===== config.mk =====
export PLATFORM = asap7
export DESIGN_NAME = cmac_tx_kick_arbiter
export DESIGN_NICKNAME = d
export VERILOG_FILES = /design/src/rtl/cmac_tx_kick_arbiter.sv
export SDC_FILE = /design/constraint.sdc
export NUM_CORES = 1
export LEC_CHECK = 0
export ABC_CLOCK_PERIOD_IN_PS = 1041
export BUFFER_PORTS_ARGS = -buffer_cell BUFx2_ASAP7_75t_R
export CORE_MARGIN = 1.2
export CORE_UTILIZATION = 55
export CORNER = TC
export CTS_CLUSTER_SIZE = 16
export DETAILED_ROUTE_END_ITERATION = 10
export GPL_ROUTABILITY_DRIVEN = 0
export MAX_ROUTING_LAYER = M5
export PLACE_DENSITY = 0.81
export SETUP_SLACK_MARGIN = 20.0
export SLEW_MARGIN = 20
export SYNTH_ARGS = -nofsm -noshare
export SYNTH_HDL_FRONTEND = slang
export SYNTH_SLANG_ARGS = --single-unit

===== constraint.sdc =====
# times in ps, capacitances in fF
create_clock -name clk -period 1041 [get_ports clk]
set_input_delay 260.25 -clock clk [delete_from_list [all_inputs] [get_ports clk]]
set_output_delay 260.25 -clock clk [all_outputs]
set_load 2 [all_outputs]

===== src/rtl/cmac_tx_kick_arbiter.sv =====
// Round-robin arbiter sharing one CMAC TX kick/busy/done handshake among
// NUM_REQ frame emitters, with a stuck-MAC timeout and an inter-grant gap.
//
// Ports:
//   clk, reset          single clock, synchronous active-high reset
//   req_kick/req_bytes  per-requester held request and packed 14-bit byte counts
//   req_ack/done/err    per-requester one-cycle status pulses
//   grant_valid/sel     datapath mux select for the granted requester
//   cmac_kick/bytes     kick and byte count towards the CMAC TX sequencer
//   cmac_busy/done      CMAC TX started / finished
//   stat_frames         completed frames (saturating)
//   stat_timeouts       timeouts (saturating)
module cmac_tx_kick_arbiter #(
    parameter int unsigned NUM_REQ        = 4,
    parameter int unsigned MAX_BYTES      = 9600,
    parameter int unsigned TIMEOUT_CYCLES = 65535,
    parameter int unsigned GAP_CYCLES     = 2
) (
    input  logic                       clk,
    input  logic                       reset,
    input  logic [NUM_REQ-1:0]         req_kick,
    input  logic [NUM_REQ*14-1:0]      req_bytes,
    output logic [NUM_REQ-1:0]         req_ack,
    output logic [NUM_REQ-1:0]         req_done,
    output logic [NUM_REQ-1:0]         req_err,
    output logic                       grant_valid,
    output logic [$clog2(NUM_REQ)-1:0] grant_sel,
    output logic                       cmac_kick,
    output logic [13:0]                cmac_bytes,
    input  logic                       cmac_busy,
    input  logic                       cmac_done,
    output logic [31:0]                stat_frames,
    output logic [15:0]                stat_timeouts
);

    localparam int unsigned SEL_W    = $clog2(NUM_REQ);
    localparam int unsigned BYTES_W  = 14;
    localparam int unsigned TMO_W    = 16;
    localparam int unsigned GAP_W    = 4;
    localparam int unsigned FRAMES_W = 32;

    typedef enum logic [1:0] {
        S_IDLE,
        S_KICK,
        S_WAIT_DONE,
        S_GAP
    } state_t;

    state_t               state, state_nxt;
    logic [SEL_W-1:0]     last_grant, last_grant_nxt;
    logic [TMO_W-1:0]     tmo_cnt, tmo_cnt_nxt;
    logic [GAP_W-1:0]     gap_cnt, gap_cnt_nxt;

    logic [NUM_REQ-1:0]   req_ack_nxt, req_done_nxt, req_err_nxt;
    logic                 grant_valid_nxt, cmac_kick_nxt;
    logic [SEL_W-1:0]     grant_sel_nxt;
    logic [BYTES_W-1:0]   cmac_bytes_nxt;
    logic [FRAMES_W-1:0]  stat_frames_nxt;
    logic [TMO_W-1:0]     stat_timeouts_nxt;

    logic [BYTES_W-1:0]   bytes_arr [NUM_REQ];
    logic                 pick_valid;
    logic [SEL_W-1:0]     pick_sel;
    logic [SEL_W-1:0]     scan_idx;
    logic [BYTES_W-1:0]   pick_bytes;
    logic                 pick_legal;
    logic                 tmo_hit;
    logic                 gap_last;

    // Unpack the per-requester byte counts.
    always_comb begin
        for (int unsigned i = 0; i < NUM_REQ; i++) begin
            bytes_arr[i] = req_bytes[BYTES_W*i +: BYTES_W];
        end
    end

    // Round-robin scan starting just after the last granted requester.
    always_comb begin
        pick_valid = 1'b0;
        pick_sel   = '0;
        scan_idx   = '0;
        for (int unsigned k = 1; k <= NUM_REQ; k++) begin
            scan_idx = SEL_W'((32'(last_grant) + k) % NUM_REQ);
            if (!pick_valid && req_kick[scan_idx]) begin
                pick_valid = 1'b1;
                pick_sel   = scan_idx;
            end
        end
    end

    assign pick_bytes = bytes_arr[pick_sel];
    assign pick_legal = (pick_bytes != '0) && (pick_bytes <= BYTES_W'(MAX_BYTES));
    // Fires on the TIMEOUT_CYCLES-th cycle spent in KICK or WAIT_DONE.
    assign tmo_hit    = (tmo_cnt == TMO_W'(TIMEOUT_CYCLES - 1));
    assign gap_last   = (gap_cnt == GAP_W'(GAP_CYCLES - 1));

    // State and registered outputs.
    always_ff @(posedge clk) begin
        if (reset) begin
            state         <= S_IDLE;
            last_grant    <= SEL_W'(NUM_REQ - 1);
            tmo_cnt       <= '0;
            gap_cnt       <= '0;
            req_ack       <= '0;
            req_done      <= '0;
            req_err       <= '0;
            grant_valid   <= 1'b0;
            grant_sel     <= '0;
            cmac_kick     <= 1'b0;
            cmac_bytes    <= '0;
            stat_frames   <= '0;
            stat_timeouts <= '0;
        end else begin
            state         <= state_nxt;
            last_grant    <= last_grant_nxt;
            tmo_cnt       <= tmo_cnt_nxt;
            gap_cnt       <= gap_cnt_nxt;
            req_ack       <= req_ack_nxt;
            req_done      <= req_done_nxt;
            req_err       <= req_err_nxt;
            grant_valid   <= grant_valid_nxt;
            grant_sel     <= grant_sel_nxt;
            cmac_kick     <= cmac_kick_nxt;
            cmac_bytes    <= cmac_bytes_nxt;
            stat_frames   <= stat_frames_nxt;
            stat_timeouts <= stat_timeouts_nxt;
        end
    end

    // Next-state logic; the handshake takes priority over the timeout.
    always_comb begin
        state_nxt = state;
        case (state)
            S_IDLE: begin
                if (pick_valid) state_nxt = pick_legal ? S_KICK : S_GAP;
            end
            S_KICK: begin
                if (cmac_busy && cmac_done) state_nxt = S_GAP;
                else if (cmac_busy)         state_nxt = S_WAIT_DONE;
                else if (tmo_hit)           state_nxt = S_GAP;
            end
            S_WAIT_DONE: begin
                if (cmac_done || tmo_hit) state_nxt = S_GAP;
            end
            S_GAP: begin
                if (gap_last) state_nxt = S_IDLE;
            end
            default: state_nxt = S_IDLE;
        endcase
    end

    // Next values of the registered outputs and counters.
    always_comb begin
        req_ack_nxt       = '0;
        req_done_nxt      = '0;
        req_err_nxt       = '0;
        grant_valid_nxt   = grant_valid;
        grant_sel_nxt     = grant_sel;
        cmac_kick_nxt     = cmac_kick;
        cmac_bytes_nxt    = cmac_bytes;
        stat_frames_nxt   = stat_frames;
        stat_timeouts_nxt = stat_timeouts;
        last_grant_nxt    = last_grant;
        tmo_cnt_nxt       = tmo_cnt;
        gap_cnt_nxt       = gap_cnt;
        case (state)
            S_IDLE: begin
                if (pick_valid) begin
                    last_grant_nxt = pick_sel;
                    if (pick_legal) begin
                        grant_valid_nxt = 1'b1;
                        grant_sel_nxt   = pick_sel;
                        cmac_bytes_nxt  = pick_bytes;
                        cmac_kick_nxt   = 1'b1;
                        tmo_cnt_nxt     = '0;
                    end else begin
                        req_ack_nxt[pick_sel] = 1'b1;
                        req_err_nxt[pick_sel] = 1'b1;
                        gap_cnt_nxt           = '0;
                    end
                end
            end
            S_KICK: begin
                tmo_cnt_nxt = tmo_cnt + TMO_W'(1);
                if (cmac_busy && cmac_done) begin
                    cmac_kick_nxt           = 1'b0;
                    grant_valid_nxt         = 1'b0;
                    req_ack_nxt[grant_sel]  = 1'b1;
                    req_done_nxt[grant_sel] = 1'b1;
                    stat_frames_nxt = (stat_frames == '1) ? stat_frames
                                                          : stat_frames + FRAMES_W'(1);
                    gap_cnt_nxt     = '0;
                end else if (cmac_busy) begin
                    cmac_kick_nxt          = 1'b0;
                    req_ack_nxt[grant_sel] = 1'b1;
                    tmo_cnt_nxt            = '0;
                end else if (tmo_hit) begin
                    cmac_kick_nxt          = 1'b0;
                    grant_valid_nxt        = 1'b0;
                    req_ack_nxt[grant_sel] = 1'b1;
                    req_err_nxt[grant_sel] = 1'b1;
                    stat_timeouts_nxt = (stat_timeouts == '1) ? stat_timeouts
                                                              : stat_timeouts + TMO_W'(1);
                    gap_cnt_nxt       = '0;
                end
            end
            S_WAIT_DONE: begin
                tmo_cnt_nxt = tmo_cnt + TMO_W'(1);
                if (cmac_done) begin
                    grant_valid_nxt         = 1'b0;
                    req_done_nxt[grant_sel] = 1'b1;
                    stat_frames_nxt = (stat_frames == '1) ? stat_frames
                                                          : stat_frames + FRAMES_W'(1);
                    gap_cnt_nxt     = '0;
                end else if (tmo_hit) begin
                    grant_valid_nxt        = 1'b0;
                    req_err_nxt[grant_sel] = 1'b1;
                    stat_timeouts_nxt = (stat_timeouts == '1) ? stat_timeouts
                                                              : stat_timeouts + TMO_W'(1);
                    gap_cnt_nxt       = '0;
                end
            end
            S_GAP: begin
                grant_valid_nxt = 1'b0;
                gap_cnt_nxt     = gap_cnt + GAP_W'(1);
            end
            default: ;
        endcase
    end

endmodule


===== asap7_excerpts/config.mk =====
# Excerpt of asap7/config.mk
# A value set with ?= is a default, which the design's own settings replace.
export DONT_USE_CELLS          = *x1p*_ASAP7* *xp*_ASAP7*
export DONT_USE_CELLS          += SDF* ICG*
export IO_PLACER_H             ?= M4
export IO_PLACER_V             ?= M5
export MIN_ROUTING_LAYER       ?= M2
export MIN_CLK_ROUTING_LAYER   ?= M4
export MAX_ROUTING_LAYER       ?= M7

===== asap7_excerpts/tech.lef =====
# Excerpt of asap7/lef/asap7_tech_1x_201209.lef
LAYER M2
  TYPE ROUTING ;
  DIRECTION HORIZONTAL ;
  WIDTH 0.018 ;
  PITCH 0.045 0.036 ;
END M2
LAYER M3
  TYPE ROUTING ;
  DIRECTION VERTICAL ;
  PITCH 0.036 ;
  WIDTH 0.018 ;
END M3
LAYER M4
  TYPE ROUTING ;
  DIRECTION HORIZONTAL ;
  PITCH 0.048 ;
  WIDTH 0.024 ;
END M4
LAYER M5
  TYPE ROUTING ;
  DIRECTION VERTICAL ;
  PITCH 0.048 ;
  WIDTH 0.024 ;
END M5
LAYER M6
  TYPE ROUTING ;
  DIRECTION HORIZONTAL ;
  PITCH 0.064 ;
  WIDTH 0.032 ;
END M6
LAYER M7
  TYPE ROUTING ;
  DIRECTION VERTICAL ;
  PITCH 0.064 ;
  WIDTH 0.032 ;
  TYPE ROUTING ;
  DIRECTION VERTICAL ;
END M7
# Excerpt of asap7/lef/asap7sc7p5t_28_R_1x_220121a.lef
SITE asap7sc7p5t
  CLASS CORE ;
  SIZE 0.054 BY 0.270 ;
END asap7sc7p5t

===== asap7_excerpts/setRC.tcl =====
# Excerpt of asap7/setRC.tcl
# Resistance in kohm and capacitance in fF, per um of wire. Final timing uses extracted values instead.
set_layer_rc -layer M2 -resistance 4.62311E-02 -capacitance 1.84542E-01
set_layer_rc -layer M3 -resistance 3.63251E-02 -capacitance 1.53955E-01
set_layer_rc -layer M4 -resistance 2.03083E-02 -capacitance 1.89434E-01
set_layer_rc -layer M5 -resistance 1.93005E-02 -capacitance 1.71593E-01
set_layer_rc -layer M6 -resistance 1.18619E-02 -capacitance 1.76146E-01
set_layer_rc -layer M7 -resistance 1.25311E-02 -capacitance 1.47030E-01
set_wire_rc -signal -resistance 3.23151E-02 -capacitance 1.73323E-01
set_wire_rc -clock -resistance 5.13971E-02 -capacitance 1.44549E-01

===== asap7_excerpts/cells.lib =====
/* An excerpt, not the whole library; the values are those that the flow read. It holds, for a
   selection of cell families, the type with the most total area after synthesis of the first run.
   Some cells of the worst setup path after synthesis of the first run are included. Some of that
   path's arcs have their delay table, with only the index points near the path's slews and loads.
   Where several tables fit an arc's edges, the slowest sets its delay; tables that set no delay on
   this path are left out. All files have the units and conditions of the first. Everything else is
   left out. */
/* asap7/lib/NLDM/asap7sc7p5t_AO_RVT_TT_nldm_211120.lib.gz */
library (asap7sc7p5t_AO_RVT_TT_nldm_211120) {
  delay_model : table_lookup;
  capacitive_load_unit (1,ff);
  leakage_power_unit : "1pW";
  time_unit : "1ps";
  voltage_unit : "1V";
  nom_temperature : 25;
  nom_voltage : 0.7;
  operating_conditions (PVT_0P7V_25C) {
    process : 1;
    temperature : 25;
    voltage : 0.7;
  }
  lu_table_template (delay_template_7x7_x1) {
    variable_1 : input_net_transition;
    variable_2 : total_output_net_capacitance;
  }
  cell (AO21x1_ASAP7_75t_R) {
    area : 0.08748;
    pin (Y) {
      direction : output;
      function : "(A1 * A2) + (B)";
      timing () {
        related_pin : "B";
        timing_sense : positive_unate;
        timing_type : combinational;
        when : "(!A1 * A2)";
        cell_fall (delay_template_7x7_x1) {
          index_1 ("5, 10");
          index_2 ("0.72, 1.44");
          values ( \
            "20.81, 23.8612", \
            "22.0584, 25.1099" \
          );
        }
      }
    }
    pin (A1) {
      direction : input;
      capacitance : 0.556025;
    }
    pin (A2) {
      direction : input;
      capacitance : 0.57002;
    }
    pin (B) {
      direction : input;
      capacitance : 0.570737;
    }
  }
}
/* asap7/lib/NLDM/asap7sc7p5t_INVBUF_RVT_TT_nldm_220122.lib.gz */
library (asap7sc7p5t_INVBUF_RVT_TT_nldm_211120) {
  lu_table_template (delay_template_7x7_x1) {
    variable_1 : input_net_transition;
    variable_2 : total_output_net_capacitance;
  }
  cell (BUFx6f_ASAP7_75t_R) {
    area : 0.1458;
    pin (Y) {
      direction : output;
      function : "A";
      timing () {
        related_pin : "A";
        timing_sense : positive_unate;
        timing_type : combinational;
        cell_rise (delay_template_7x7_x1) {
          index_1 ("20, 40");
          index_2 ("5.76, 11.52");
          values ( \
            "22.1322, 26.3731", \
            "27.1907, 31.4782" \
          );
        }
      }
    }
    pin (A) {
      direction : input;
      capacitance : 1.20287;
    }
  }
  cell (INVx1_ASAP7_75t_R) {
    area : 0.04374;
    leakage_power () {
      value : 51.1588;
    }
    pin (Y) {
      direction : output;
      function : "!A";
    }
    pin (A) {
      direction : input;
      capacitance : 0.619928;
    }
  }
}
/* asap7/lib/NLDM/asap7sc7p5t_OA_RVT_TT_nldm_211120.lib.gz */
library (asap7sc7p5t_OA_RVT_TT_nldm_211120) {
  lu_table_template (delay_template_7x7_x1) {
    variable_1 : input_net_transition;
    variable_2 : total_output_net_capacitance;
  }
  cell (OA211x2_ASAP7_75t_R) {
    area : 0.11664;
    pin (Y) {
      direction : output;
      function : "(A1 * B * C) + (A2 * B * C)";
      timing () {
        related_pin : "A2";
        timing_sense : positive_unate;
        timing_type : combinational;
        cell_rise (delay_template_7x7_x1) {
          index_1 ("5, 10, 20");
          index_2 ("1.44, 2.88");
          values ( \
            "25.6202, 29.7488", \
            "26.9436, 31.0814", \
            "29.9906, 34.1595" \
          );
        }
      }
    }
    pin (A1) {
      direction : input;
      capacitance : 0.488092;
    }
    pin (A2) {
      direction : input;
      capacitance : 0.516908;
    }
    pin (B) {
      direction : input;
      capacitance : 0.393812;
    }
    pin (C) {
      direction : input;
      capacitance : 0.404454;
    }
  }
}
/* asap7/lib/NLDM/asap7sc7p5t_SEQ_RVT_TT_nldm_220123.lib */
library (asap7sc7p5t_SEQ_RVT_TT_nldm_220123) {
  cell (DFFHQNx1_ASAP7_75t_R) {
    area : 0.2916;
    leakage_power () {
      value : 229.737;
    }
    pin (QN) {
      direction : output;
      function : "IQN";
    }
    pin (CLK) {
      direction : input;
      capacitance : 0.474736;
    }
    pin (D) {
      direction : input;
      capacitance : 0.558822;
    }
    ff (IQN,IQNN) {
      clocked_on : "CLK";
      next_state : "!D";
    }
  }
}
/* asap7/lib/NLDM/asap7sc7p5t_SIMPLE_RVT_TT_nldm_211120.lib.gz */
library (asap7sc7p5t_SIMPLE_RVT_TT_nldm_211120) {
  lu_table_template (delay_template_7x7_x1) {
    variable_1 : input_net_transition;
    variable_2 : total_output_net_capacitance;
  }
  cell (AND3x1_ASAP7_75t_R) {
    area : 0.08748;
    leakage_power () {
      value : 100.76;
    }
    pin (Y) {
      direction : output;
      function : "(A * B * C)";
      timing () {
        related_pin : "B";
        timing_sense : positive_unate;
        timing_type : combinational;
        cell_fall (delay_template_7x7_x1) {
          index_1 ("10, 20");
          index_2 ("0.72, 1.44, 2.88");
          values ( \
            "16.3601, 19.0343, 23.9222", \
            "19.7583, 22.4385, 27.3335" \
          );
        }
      }
    }
    pin (A) {
      direction : input;
      capacitance : 0.589755;
    }
    pin (B) {
      direction : input;
      capacitance : 0.553015;
    }
    pin (C) {
      direction : input;
      capacitance : 0.55229;
    }
  }
  cell (OR5x1_ASAP7_75t_R) {
    area : 0.11664;
    pin (Y) {
      direction : output;
      function : "(A) + (B) + (C) + (D) + (E)";
      timing () {
        related_pin : "B";
        timing_sense : positive_unate;
        timing_type : combinational;
        cell_fall (delay_template_7x7_x1) {
          index_1 ("5, 10, 20, 40");
          index_2 ("0.72, 1.44");
          values ( \
            "40.2912, 44.8073", \
            "41.3453, 45.8883", \
            "43.4673, 48.015", \
            "47.8563, 52.3407" \
          );
        }
      }
    }
    pin (A) {
      direction : input;
      capacitance : 0.516661;
    }
    pin (B) {
      direction : input;
      capacitance : 0.469667;
    }
    pin (C) {
      direction : input;
      capacitance : 0.468006;
    }
    pin (D) {
      direction : input;
      capacitance : 0.468636;
    }
    pin (E) {
      direction : input;
      capacitance : 0.505944;
    }
  }
}

Use of the excerpt's cells after synthesis of the first run
{"cell": "DFFHQNx1", "count": 102, "total_area_um2": 29.743}
{"cell": "AND3x1", "count": 110, "total_area_um2": 9.623}
{"cell": "INVx1", "count": 115, "total_area_um2": 5.030}
{"cell": "AO21x1", "count": 38, "total_area_um2": 3.324}
{"cell": "OA211x2", "count": 25, "total_area_um2": 2.916}
{"cell": "OR5x1", "count": 11, "total_area_um2": 1.283}
{"cell": "BUFx6f", "count": 3, "total_area_um2": 0.437}
{"cell": "other types (25)", "count": 298, "total_area_um2": 30.399}
{"cell": "all cells", "count": 702, "total_area_um2": 82.756}

Worst setup path after synthesis of the first run, arc by arc
Ideal clock, no wire load.
{"block": "synth_path_start", "kind": "input -> register", "input_arrival_ps": 260.2}
{"cell": "AND2x2", "pins": "B->Y", "edge_in_out": "fall->fall", "input_slew_ps": 0.0, "fanout": 1, "load_cap_fF": 0.57, "cell_delay_ps": 15.5}
{"cell": "AO21x1", "pins": "B->Y", "edge_in_out": "fall->fall", "input_slew_ps": 8.4, "fanout": 2, "load_cap_fF": 1.40, "cell_delay_ps": 24.5}
{"cell": "AO221x1", "pins": "B1->Y", "edge_in_out": "fall->fall", "input_slew_ps": 14.4, "fanout": 4, "load_cap_fF": 2.83, "cell_delay_ps": 38.6}
{"cell": "BUFx6f", "pins": "A->Y", "edge_in_out": "fall->fall", "input_slew_ps": 26.2, "fanout": 10, "load_cap_fF": 5.49, "cell_delay_ps": 25.2}
{"cell": "AND3x1", "pins": "B->Y", "edge_in_out": "fall->fall", "input_slew_ps": 11.4, "fanout": 1, "load_cap_fF": 0.55, "cell_delay_ps": 16.2}
{"cell": "OR4x1", "pins": "C->Y", "edge_in_out": "fall->fall", "input_slew_ps": 7.5, "fanout": 2, "load_cap_fF": 1.04, "cell_delay_ps": 38.3}
{"cell": "OR4x1", "pins": "C->Y", "edge_in_out": "fall->fall", "input_slew_ps": 16.3, "fanout": 1, "load_cap_fF": 0.47, "cell_delay_ps": 36.9}
{"cell": "OR5x1", "pins": "B->Y", "edge_in_out": "fall->fall", "input_slew_ps": 12.3, "fanout": 1, "load_cap_fF": 0.63, "cell_delay_ps": 41.3}
{"cell": "BUFx3", "pins": "A->Y", "edge_in_out": "fall->fall", "input_slew_ps": 15.5, "fanout": 6, "load_cap_fF": 4.36, "cell_delay_ps": 24.5}
{"cell": "OA21x2", "pins": "A2->Y", "edge_in_out": "fall->fall", "input_slew_ps": 14.5, "fanout": 1, "load_cap_fF": 0.63, "cell_delay_ps": 24.6}
{"cell": "BUFx3", "pins": "A->Y", "edge_in_out": "fall->fall", "input_slew_ps": 9.0, "fanout": 8, "load_cap_fF": 6.66, "cell_delay_ps": 25.0}
{"cell": "NAND2x2", "pins": "B->Y", "edge_in_out": "fall->rise", "input_slew_ps": 19.4, "fanout": 9, "load_cap_fF": 5.33, "cell_delay_ps": 21.7}
{"cell": "BUFx6f", "pins": "A->Y", "edge_in_out": "rise->rise", "input_slew_ps": 35.5, "fanout": 10, "load_cap_fF": 6.12, "cell_delay_ps": 26.3}
{"cell": "OA211x2", "pins": "A2->Y", "edge_in_out": "rise->rise", "input_slew_ps": 14.1, "fanout": 1, "load_cap_fF": 0.56, "cell_delay_ps": 25.6}
{"block": "synth_capture", "arrival_ps": 644.4, "required_time_ps": 1020.9, "setup_slack_ps": 376.5}

==> run metrics, run 1 <==
status=complete, no violations; Cell Int Power=0.2269 mW; Reg power frac=0.423; delay of the slowest critical-path stage=about 110 ps; # nets final=882; CTS Hold Bufs=0; top_reg_cell synth=DFFHQNx1; Setup TNS=0 ps; Die Y=14.67 um; CP max-delay cell=AOI211x1; DP HPWL=1283 um; CP Class=in2reg; R2R setup slack=346 ps; # diodes=0; end of the worst hold path=stat_timeouts[15]; Hold Violations, Final=0; most frequent cell after synthesis=INVx1; Final min period=815.7 ps; post-CTS setup buffers=0; Clock Sinks=slightly above 100; CP Cell Sequence=BUFx2 > INVx1 > AO22x1 > AO221x1 > AND3x1 > OR4x1 > OR4x1 > OR5x1 > AOI21x1 > AOI211x1 > AO32x1; Top Family by Delay on Critical Path=compound AO/OA/AOI/OAI gates; worst-skew pair later-pin latency=68 ps; Boundary Pins=142; clk root buf=BUFx4; largest net degree at the start of global routing=72; Clk pwr share=0.233; CTS resizes=0; Initial Util=0.5708; Area Overhead vs Synth=14.80%; fin crit share=0.7836; Post-DP Area=roughly 93 um2; Comb pwr share=0.345; grt ovf=0; Leak=approximately 90 nW; Max-slew headroom=0.2514; pins over their slew limit=0; Synth top area share=0.3594; Hold Startpoint=stat_timeouts[15]; total wire length=1698 um; Synth top cells by count=115 x INVx1, 110 x AND3x1, 102 x DFFHQNx1; Worst Max-Slew Pin Slew=239.5 ps; Max Freq=about 1200 MHz; WP buf/inv=2; post-layout instance area=95.00 um2; CP Launch Type=input port; first-pass iteration count of the detailed router=4; cell area power density=roughly 3600 mW/mm2; Via density=7.123; CP endpoint kind=flip-flop; die area=215.1 um2; Final Setup Violations=0; vias in the first global route=6176; synth top area cells=DFFHQNx1 36%, AND3x1 12%, INVx1 6.1%, NAND2x1 5.1%, AO21x1 4.0%; maximum VDD drop=1247 uV; Cell variety after synth=32; Mapped Nets=766; hold path depth=1; htree depth=3; clk slew on worst S/H paths=30 ps; worst r2r src=last_grant[1]; arrival time of the worst setup path=878 ps; # Max-Cap Violations=0; Yosys warnings=1; CP max FO=31; Yosys top cell by area=DFFHQNx1; P_sw=0.1158 mW; R2R depth=10; 1st-iter DRT viols=~180; Max Clock Skew=4.810 ps; reg2reg end=tmo_cnt[3]; DRC=0; Worst path most repeated cell=OR4x1; CTS tree=done; core area=between 100 and 150 um2; Pwr Total=0.3428 mW; Die Wd=14.67 um; worst endpoint required time=1104 ps; global-route wire length before repair=between 2000 and 3000 um; TritonCTS buffer count=9; clk buf depth=2; Hold Crit Class=reg2reg; post-synthesis sequential area ratio=0.3594; DRT antenna net count=0; RSZ-0062 raised after global routing=no; switching portion of total power=0.3378; via total after detailed routing=6489; #FFs+latches synth=between 100 and 150; syn_area_per_cell=approximately 0.12 um2; total track usage=0.1235; ys async rst share=0; row cnt=44; WL/cell=1.864 um; Post-Synthesis Cells=702; # port buffers=141; share of cells above drive strength 1=0.3451; mapped cell area=82.76 um2
-- power groups by stage --
stage / logic [mW] / clock network, mW / registers, mW
finish: 0.118 / 0.0797 / 0.145
global route: 0.124 / 0.0837 / 0.146
CTS: 0.118 / 0.0805 / 0.145
detailed placement: 0.118 / 0 / 0.150
global placement: 0.116 / 0 / 0.150
floorplan: 0.107 / 0 / 0.145
-- layout make-up --
| class | instances | area (um2) |
|---|---|---|
| Sequential cell | 102 | 29.74 |
| Clock inverter | 4 | 0.3791 |
| Timing Repair Buffer | 142 | 10.37 |
| Tap cell | 88 | 2.566 |
| Clock buffer | 12 | 1.910 |
| Inverter | 115 | 5.045 |
| Fill cell | 786 | 49.98 |
| Multi-Input combinational cell | 448 | 44.99 |
-- kinds of logic (layout without fill, tap and decap cells) --
family,after synthesis,after routing,share of synthesized area
simple gates,301,301,0.3282
buf+inv,152,273,0.09690
compound gates,136,136,0.1942
flops,102,102,0.3594
xor+xnor,11,11,0.02132
-- per-layer routing --
metal,track usage,vias up,wire length [um]
M6,-,0,0
M1,-,2628,-
M7,-,-,0
M3,0.1870,370,803
M4,0.02484,84,154
M5,0.04197,0,100
M2,0.2094,3407,640
-- worst register-to-register path, stage by stage (launching register included) --
cell,delay (ps)
DFFHQNx1,79
AND2x2,35
AO21x1,26
AO221x1,94
AND3x1,45
OR4x1,42
OR4x1,39
OR5x1,62
AOI21x1,94
AOI211x1,112
AO32x1,65
-- stage by stage --
stage                     setup slack [ps]  instances  hold WS [ps]  utilization
after global placement               176.6        895         53.16       0.6395
after CTS                            232.9        911         53.20       0.6553
after floorplan                      376.5        702         52.06            -
after global routing                 212.7        911         56.19       0.6553
final                                225.3        911         52.92       0.6553
after detailed placement             163.2        895         53.63       0.6395
-- worst max path at each step --
| stage | slack (ps) | startpoint | end | cells after the start |
|---|---|---|---|---|
| 4_1_cts | 233 | req_kick[3] | tmo_cnt[3] | 11 |
| 2_1_floorplan | 376 | req_kick[1] | grant_sel[1] | 14 |
| 5_1_grt | 213 | req_kick[2] | tmo_cnt[3] | 11 |
| 6_report | 225 | req_kick[2] | tmo_cnt[3] | 11 |
| 3_5_place_dp | 163 | req_kick[2] | tmo_cnt[3] | 11 |
| 3_3_place_gp | 177 | req_kick[1] | tmo_cnt[3] | 11 |
-- registers in the layout, summed over array words and instances, names as in the netlist --
register	count
cmac_bytes	14
cmac_kick	1
gap_cnt	4
grant_sel	2
grant_valid	1
last_grant	2
req_ack	4
req_done	4
req_err	4
stat_frames	32
stat_timeouts	16
state	2
tmo_cnt	16
-- cell usage in the layout (no fill, tap or decap), drive strengths merged --
cell type,count
AOI21,8
AO221,2
AO33,1
OA31,8
AOI211,3
INV,119
OR3,33
DFFHQN,102
AO211,2
OR5,11
AO21,38
NOR2,15
AO22,2
XNOR2,10
AOI22,1
AND2,27
NAND2,49
AND3,110
AO31,1
OAI21,13
OA21,24
AO32,6
AOI221,2
OR4,29
OA211,25
BUF,154
AND4,2
XOR2,1
OR2,25
Note: power is estimated with default switching activity, not from simulation.
==> inputs of run 2 (changes only) <==
- ABC_CLOCK_PERIOD_IN_PS: 1041 -> 783
- clock period: 1041 -> 783 ps (I/O delays scaled with it)
==> run 2 against run 1 <==
  * Clock power grew 32%
  * Flip-flop and latch count is the same
  * Clock skew grew 1.0 ps
  * Wire length grew 0.88%
  * Combinational power grew 36%
  * Utilization grew 0.29 points
  * Global-route usage grew 0.064 points
  * Critical endpoint is now tmo_cnt[10]
  * Largest cell class unchanged
==> run metrics, run 2 (same netlist as run 1, synthesis figures left out) <==
total wire length=1713 um (was 1698 um); worst r2r src=last_grant[1] (unchanged); Largest regs=stat_frames x32, stat_timeouts x16, tmo_cnt x16 (unchanged); Final min period=630.4 ps; Die Wd=14.67 um (unchanged); M4 wire length=153 um (was 154 um); post-layout instance area=95.43 um2 (was 95.00 um2); via total after detailed routing=6597 (was 6489); TritonCTS buffer count=9 (unchanged); P_sw=0.1551 mW (was 0.1158 mW); status=complete, no violations (unchanged); # Max-Cap Violations=0 (unchanged); fin crit share=0.8050; cell area power density=4788 mW/mm2 (was 3608 mW/mm2); Worst Max-Slew Pin Slew=236.0 ps (was 239.5 ps); Max-slew headroom=0.2625 (was 0.2514); WL M2=636 um (was 640 um); row cnt=44 (unchanged); Biggest register=stat_frames (unchanged); # nets final=885 (was 882); Reg power frac=0.421 (was 0.423); worst endpoint required time=837 ps (was 1104 ps); largest net degree at the start of global routing=72 (unchanged); Die Y=14.67 um (unchanged); Post-DP Area=92.98 um2 (was 92.71 um2); Boundary Pins=142 (unchanged); vias in the first global route=6254 (was 6176); Cell Int Power=0.3017 mW (was 0.2269 mW); CTS resizes=0 (unchanged); Clock Sinks=102 (unchanged); Area Overhead vs Synth=15.31% (was 14.80%); Initial Util=0.5708 (unchanged); DR WL M3=825 um (was 803 um); global-route wire length before repair=2742 um (was 2717 um); Clk pwr share=0.229 (was 0.233); R2R depth=11 (was 10); CTS tree=done (unchanged); htree depth=3 (unchanged); commonest non-fill, non-tap cells in the layout=142 x BUFx2, 114 x INVx1, 110 x AND3x1, 102 x DFFHQNx1, 48 x NAND2x1 (was 141 x BUFx2, 114 x INVx1, 110 x AND3x1, 102 x DFFHQNx1, 48 x NAND2x1); top sig layer=M5 (unchanged); total track usage=0.1241 (was 0.1235); area occupied by multi-input gates=44.99 um2 (unchanged); CP endpoint kind=flip-flop (unchanged); core area=145.0 um2 (unchanged); Critical Path End=tmo_cnt[10] (was tmo_cnt[3]); commonest non-fill, non-tap cell in the layout=BUFx2 (unchanged); DP HPWL=1297 um (was 1283 um); DRC=0 (unchanged); maximum VDD drop=1569 uV (was 1247 uV); max reg flops=32 (unchanged); post-place setup slack=83.94 ps (was 163.2 ps); die area=215.1 um2 (unchanged); # placed instances=898 (was 895); grt ovf=0 (unchanged); pins over their slew limit=0 (unchanged); Pwr Total=0.4569 mW (was 0.3428 mW); reg2reg end=tmo_cnt[10] (was tmo_cnt[3]); RSZ-0062 raised after global routing=no (unchanged); Hold Crit Class=reg2reg (unchanged); Util after Layout=0.6582 (was 0.6553); # diodes=0 (unchanged); 1st-iter DRT viols=190 (was 181); Register Area=29.74 um2 (unchanged); share of cells above drive strength 1=0.3475 (was 0.3451); arrival time of the worst setup path=684 ps (was 878 ps); clk buf depth=2 (unchanged); R2R setup slack=213 ps (was 346 ps); CP Launch Point=req_kick[3] (was req_kick[2]); Filler Cells Inserted=791 (was 786); WL/cell=1.874 um (was 1.864 um); post-CTS setup buffers=0 (unchanged); setup ws final=152.6 ps (was 225.3 ps); Setup TNS=0 ps (unchanged); CTS Hold Bufs=0 (unchanged); DRT antenna net count=0 (unchanged); Max Freq=1586 MHz; WHS=53.75 ps (was 52.92 ps); CP Launch Type=input port (unchanged); # port buffers=141 (unchanged); worst-skew pair later-pin latency=69 ps (was 68 ps); first-pass iteration count of the detailed router=4 (unchanged); CP max FO=24 (was 31); clk slew on worst S/H paths=30 ps (about the same); Max Clock Skew=5.811 ps (was 4.810 ps); final non-filler cell total=914 (was 911); Hold Violations, Final=0 (unchanged); Via density=7.218 (was 7.123); switching portion of total power=0.3394 (was 0.3378); CP Class=in2reg (unchanged); Comb pwr share=0.350 (was 0.345); clk root buf=BUFx4 (unchanged); Final Setup Violations=0 (unchanged); Leak=88.36 nW (was 88.10 nW)
[run 2: cell count changes in the layout (fill, tap and decap cells not counted), sizes merged]
| cell | delta |
|---|---|
| BUF | +3 |
| CKINVDC | +1 |
| INV | -1 |
[run 2: layer usage]
| layer | GRT usage | vias up |
|---|---|---|
| M7 | - | - |
| M6 | - | 0 |
| M5 | 0.04139 | 0 |
| M4 | 0.02595 | 94 |
| M3 | 0.1919 | 405 |
| M2 | 0.2057 | 3464 |
| M1 | - | 2634 |
[run 2: area by class of cell]
class,count,area share
Multi-Input combinational cell,448,0.4715
Sequential cell,102,0.3117
Timing Repair Buffer,145,0.1114
Inverter,115,0.05286
Tap cell,88,0.02689
Clock buffer,12,0.01956
Clock inverter,4,0.006112
[run 2: power groups by stage]
stage / logic (mW) / clock network (mW) / registers [mW]
floorplan: 0.143 / 0 / 0.192
CTS: 0.160 / 0.105 / 0.192
finish: 0.160 / 0.105 / 0.192
detailed placement: 0.159 / 0 / 0.199
global route: 0.167 / 0.110 / 0.194
global placement: 0.156 / 0 / 0.199
[run 2: worst min path at each step]
stage | end | slack, ps | startpoint | cells past startpoint
floorplan | stat_timeouts[15] | 52 | stat_timeouts[15] | 1
global placement | stat_timeouts[15] | 53 | stat_timeouts[15] | 1
detailed placement | stat_timeouts[15] | 54 | stat_timeouts[15] | 1
CTS | stat_timeouts[15] | 54 | stat_timeouts[15] | 1
global route | stat_timeouts[15] | 56 | stat_timeouts[15] | 1
finish | stat_timeouts[15] | 54 | stat_timeouts[15] | 1
[run 2: critical path, cell delays in order]
cell      delay, ps
BUFx2            22
INVx1            14
AO32x1           37
AO21x1           38
BUFx3            42
AND3x1           26
OR4x1            41
OR4x1            36
OR5x1            63
OA21x2           38
AOI211x1         69
OA31x2           57
==> inputs of run 3 (changes only) <==
- ABC_CLOCK_PERIOD_IN_PS: 783 -> 640
- clock period: 783 -> 640 ps (I/O delays scaled with it)
==> run 3 against run 2 <==
  * Clock-buffer cell count down 2
  * Design area up 0.64%
  * Wire length down 0.53%
  * First-iteration DRC count up 5.8%
  * Flip-flop and latch count unchanged
  * Via count down 1.0%
  * Utilization up 0.42 points
  * Largest power group unchanged
==> run metrics, run 3 (same netlist as run 1, synthesis figures left out) <==
Post-DP Area=93.41 um2 (was 92.98 um2); die area=215.1 um2 (unchanged); Initial Util=0.5708 (unchanged); Max-slew headroom=0.5423 (was 0.2625); RSZ-0062 raised after global routing=no (unchanged); CP endpoint kind=flip-flop (unchanged); commonest non-fill, non-tap cells in the layout=141 x BUFx2, 114 x INVx1, 110 x AND3x1, 102 x DFFHQNx1, 48 x NAND2x1 (was 142 x BUFx2, 114 x INVx1, 110 x AND3x1, 102 x DFFHQNx1, 48 x NAND2x1); CP Cell Sequence=BUFx2 > INVx1 > AO22x1 > AOI221x1 > BUFx3 > AND3x1 > OR4x1 > OR2x2 > OR5x1 > OA21x2 > NAND2x2 > OA211x2 (was BUFx2 > INVx1 > AO32x1 > AO21x1 > BUFx3 > AND3x1 > OR4x1 > OR4x1 > OR5x1 > OA21x2 > AOI211x1 > OA31x2); CTS tree=done (unchanged); CP max-delay cell=BUFx3 (was AOI211x1); R2R setup slack=100 ps (was 213 ps); row cnt=44 (unchanged); core area=145.0 um2 (unchanged); reg2reg end=cmac_bytes[2] (was tmo_cnt[10]); Boundary Pins=142 (unchanged); post-layout instance area=96.04 um2 (was 95.43 um2); CP Class=in2reg (unchanged); # nets final=890 (was 885); Clock Sinks=102 (unchanged); global-route wire length before repair=2750 um (was 2742 um); # Max-Cap Violations=0 (unchanged); Worst Max-Slew Pin Slew=146.5 ps (was 236.0 ps); CP max FO=23 (was 24); post-CTS setup buffers=0 (unchanged); TritonCTS buffer count=9 (unchanged); Hold Violations, Final=0 (unchanged); total track usage=0.1237 (was 0.1241); clk root buf=BUFx4 (unchanged); Setup TNS=0 ps (unchanged); # port buffers=141 (unchanged); worst endpoint required time=694 ps (was 837 ps); arrival time of the worst setup path=620 ps (was 684 ps); Biggest register=stat_frames (unchanged); Hold Crit Class=reg2reg (unchanged); Hold Startpoint=stat_timeouts[15] (unchanged); CTS Hold Bufs=0 (unchanged); delay of the slowest critical-path stage=54 ps (was 69 ps); commonest non-fill, non-tap cell in the layout=BUFx2 (unchanged); 1st-iter DRT viols=201 (was 190); htree depth=3 (unchanged); via total after detailed routing=6531 (was 6597); share of cells above drive strength 1=0.3514 (was 0.3475); clk buf depth=2 (unchanged); Die Y=14.67 um (unchanged); Via density=7.107 (was 7.218); fin crit share=0.8835; DRT antenna net count=0 (unchanged); CP Launch Type=input port (unchanged); R2R depth=11 (unchanged); Max Clock Skew=5.741 ps (was 5.811 ps); end of the worst hold path=stat_timeouts[15] (unchanged); Leak=88.60 nW (was 88.36 nW); hold path depth=1 (unchanged); total wire length=1704 um (was 1713 um); Final Setup Violations=0 (unchanged); cell area power density=5752 mW/mm2 (was 4788 mW/mm2); DP HPWL=1314 um (was 1297 um); status=complete, no violations (unchanged); worst r2r src=last_grant[1] (unchanged); # diodes=0 (unchanged); max reg flops=32 (unchanged); WL/cell=1.854 um (was 1.874 um); pins over their slew limit=0 (unchanged); maximum VDD drop=2393 uV (was 1569 uV); first-pass iteration count of the detailed router=4 (unchanged); clk slew on worst S/H paths=33 ps (was 30 ps); vias in the first global route=6198 (was 6254); Die Wd=14.67 um (unchanged); largest net degree at the start of global routing=43 (was 72); Max Freq=between 1500 and 2000 MHz; Util after Layout=0.6624 (was 0.6582); Largest regs=stat_frames x32, stat_timeouts x16, tmo_cnt x16 (unchanged); CTS resizes=0 (unchanged); DRC=0 (unchanged); Final min period=565.5 ps; grt ovf=0 (unchanged); worst-skew pair later-pin latency=69 ps (about the same); Area Overhead vs Synth=16.05% (was 15.31%)
## run 3: cell count changes in the layout (fill, tap and decap cells not counted)
| cell | before | now |
|---|---|---|
| BUFx2 | 142 | 141 |
| INVx6 | 1 | 2 |
| CKINVDCx5p33 | 1 | 2 |
| INVx3 | 2 | 1 |
| BUFx3 | 4 | 9 |
| CKINVDCx8 | 0 | 1 |
| BUFx24 | 2 | 1 |
## run 3: routing by layer
| layer | wire (um) | track usage | part of all wire | vias to the layer above |
|---|---|---|---|---|
| M5 | 91 | 0.03327 | 0.053 | 0 |
| M2 | 627 | 0.2035 | 0.37 | 3391 |
| M3 | 821 | 0.1912 | 0.48 | 416 |
| M7 | 0 | - | 0 | - |
| M4 | 164 | 0.03541 | 0.096 | 80 |
| M6 | 0 | - | 0 | 0 |
| M1 | - | - | - | 2644 |
## run 3: area by class of cell
type | count | area (um2)
fillers | 760 | 48.95
multi-input cells | 448 | 44.99
flip-flops and latches | 102 | 29.74
repair buffers | 150 | 11.07
inverters | 115 | 5.045
well taps | 88 | 2.566
clock buffers | 10 | 1.356
clock inverters | 6 | 1.268
## run 3: worst max path at each step
stage,from,endpoint,slack [ps],cells after the start
2_1_floorplan,req_kick[1],grant_sel[1],76,14
3_3_place_gp,req_kick[2],cmac_bytes[6],18,12
3_5_place_dp,req_kick[2],cmac_bytes[2],7,12
4_1_cts,req_kick[2],cmac_bytes[2],83,12
5_1_grt,req_kick[2],cmac_bytes[2],66,12
6_report,req_kick[2],cmac_bytes[2],75,12
## run 3: where the power goes
part           internal (mW)  leakage [nW]  switching, mW
Sequential             0.218          22.5         0.0172
Clock                 0.0479          2.67         0.0712
Combinational         0.0913          63.4          0.106
## run 3: worst max-delay path: cells and delay by family
family | cells | cell delay (ps)
AND/OR/NAND/NOR | 5 | 198
buffers and inverters | 3 | 87
AO/OA/AOI/OAI | 4 | 168
## run 3: metrics by stage
| step | hold WS, ps | cells | power [mW] | worst slack, ps |
|---|---|---|---|---|
| after detailed placement | 54.15 | 903 | 0.4406 | 6.907 |
| final | 54.25 | 919 | 0.5524 | 74.54 |
| after global routing | 55.88 | 919 | 0.5689 | 66.26 |
| after floorplan | 52.06 | 702 | 0.4099 | 75.74 |
| after global placement | 53.14 | 903 | 0.4375 | 17.52 |
| after CTS | 54.51 | 919 | 0.5531 | 82.95 |
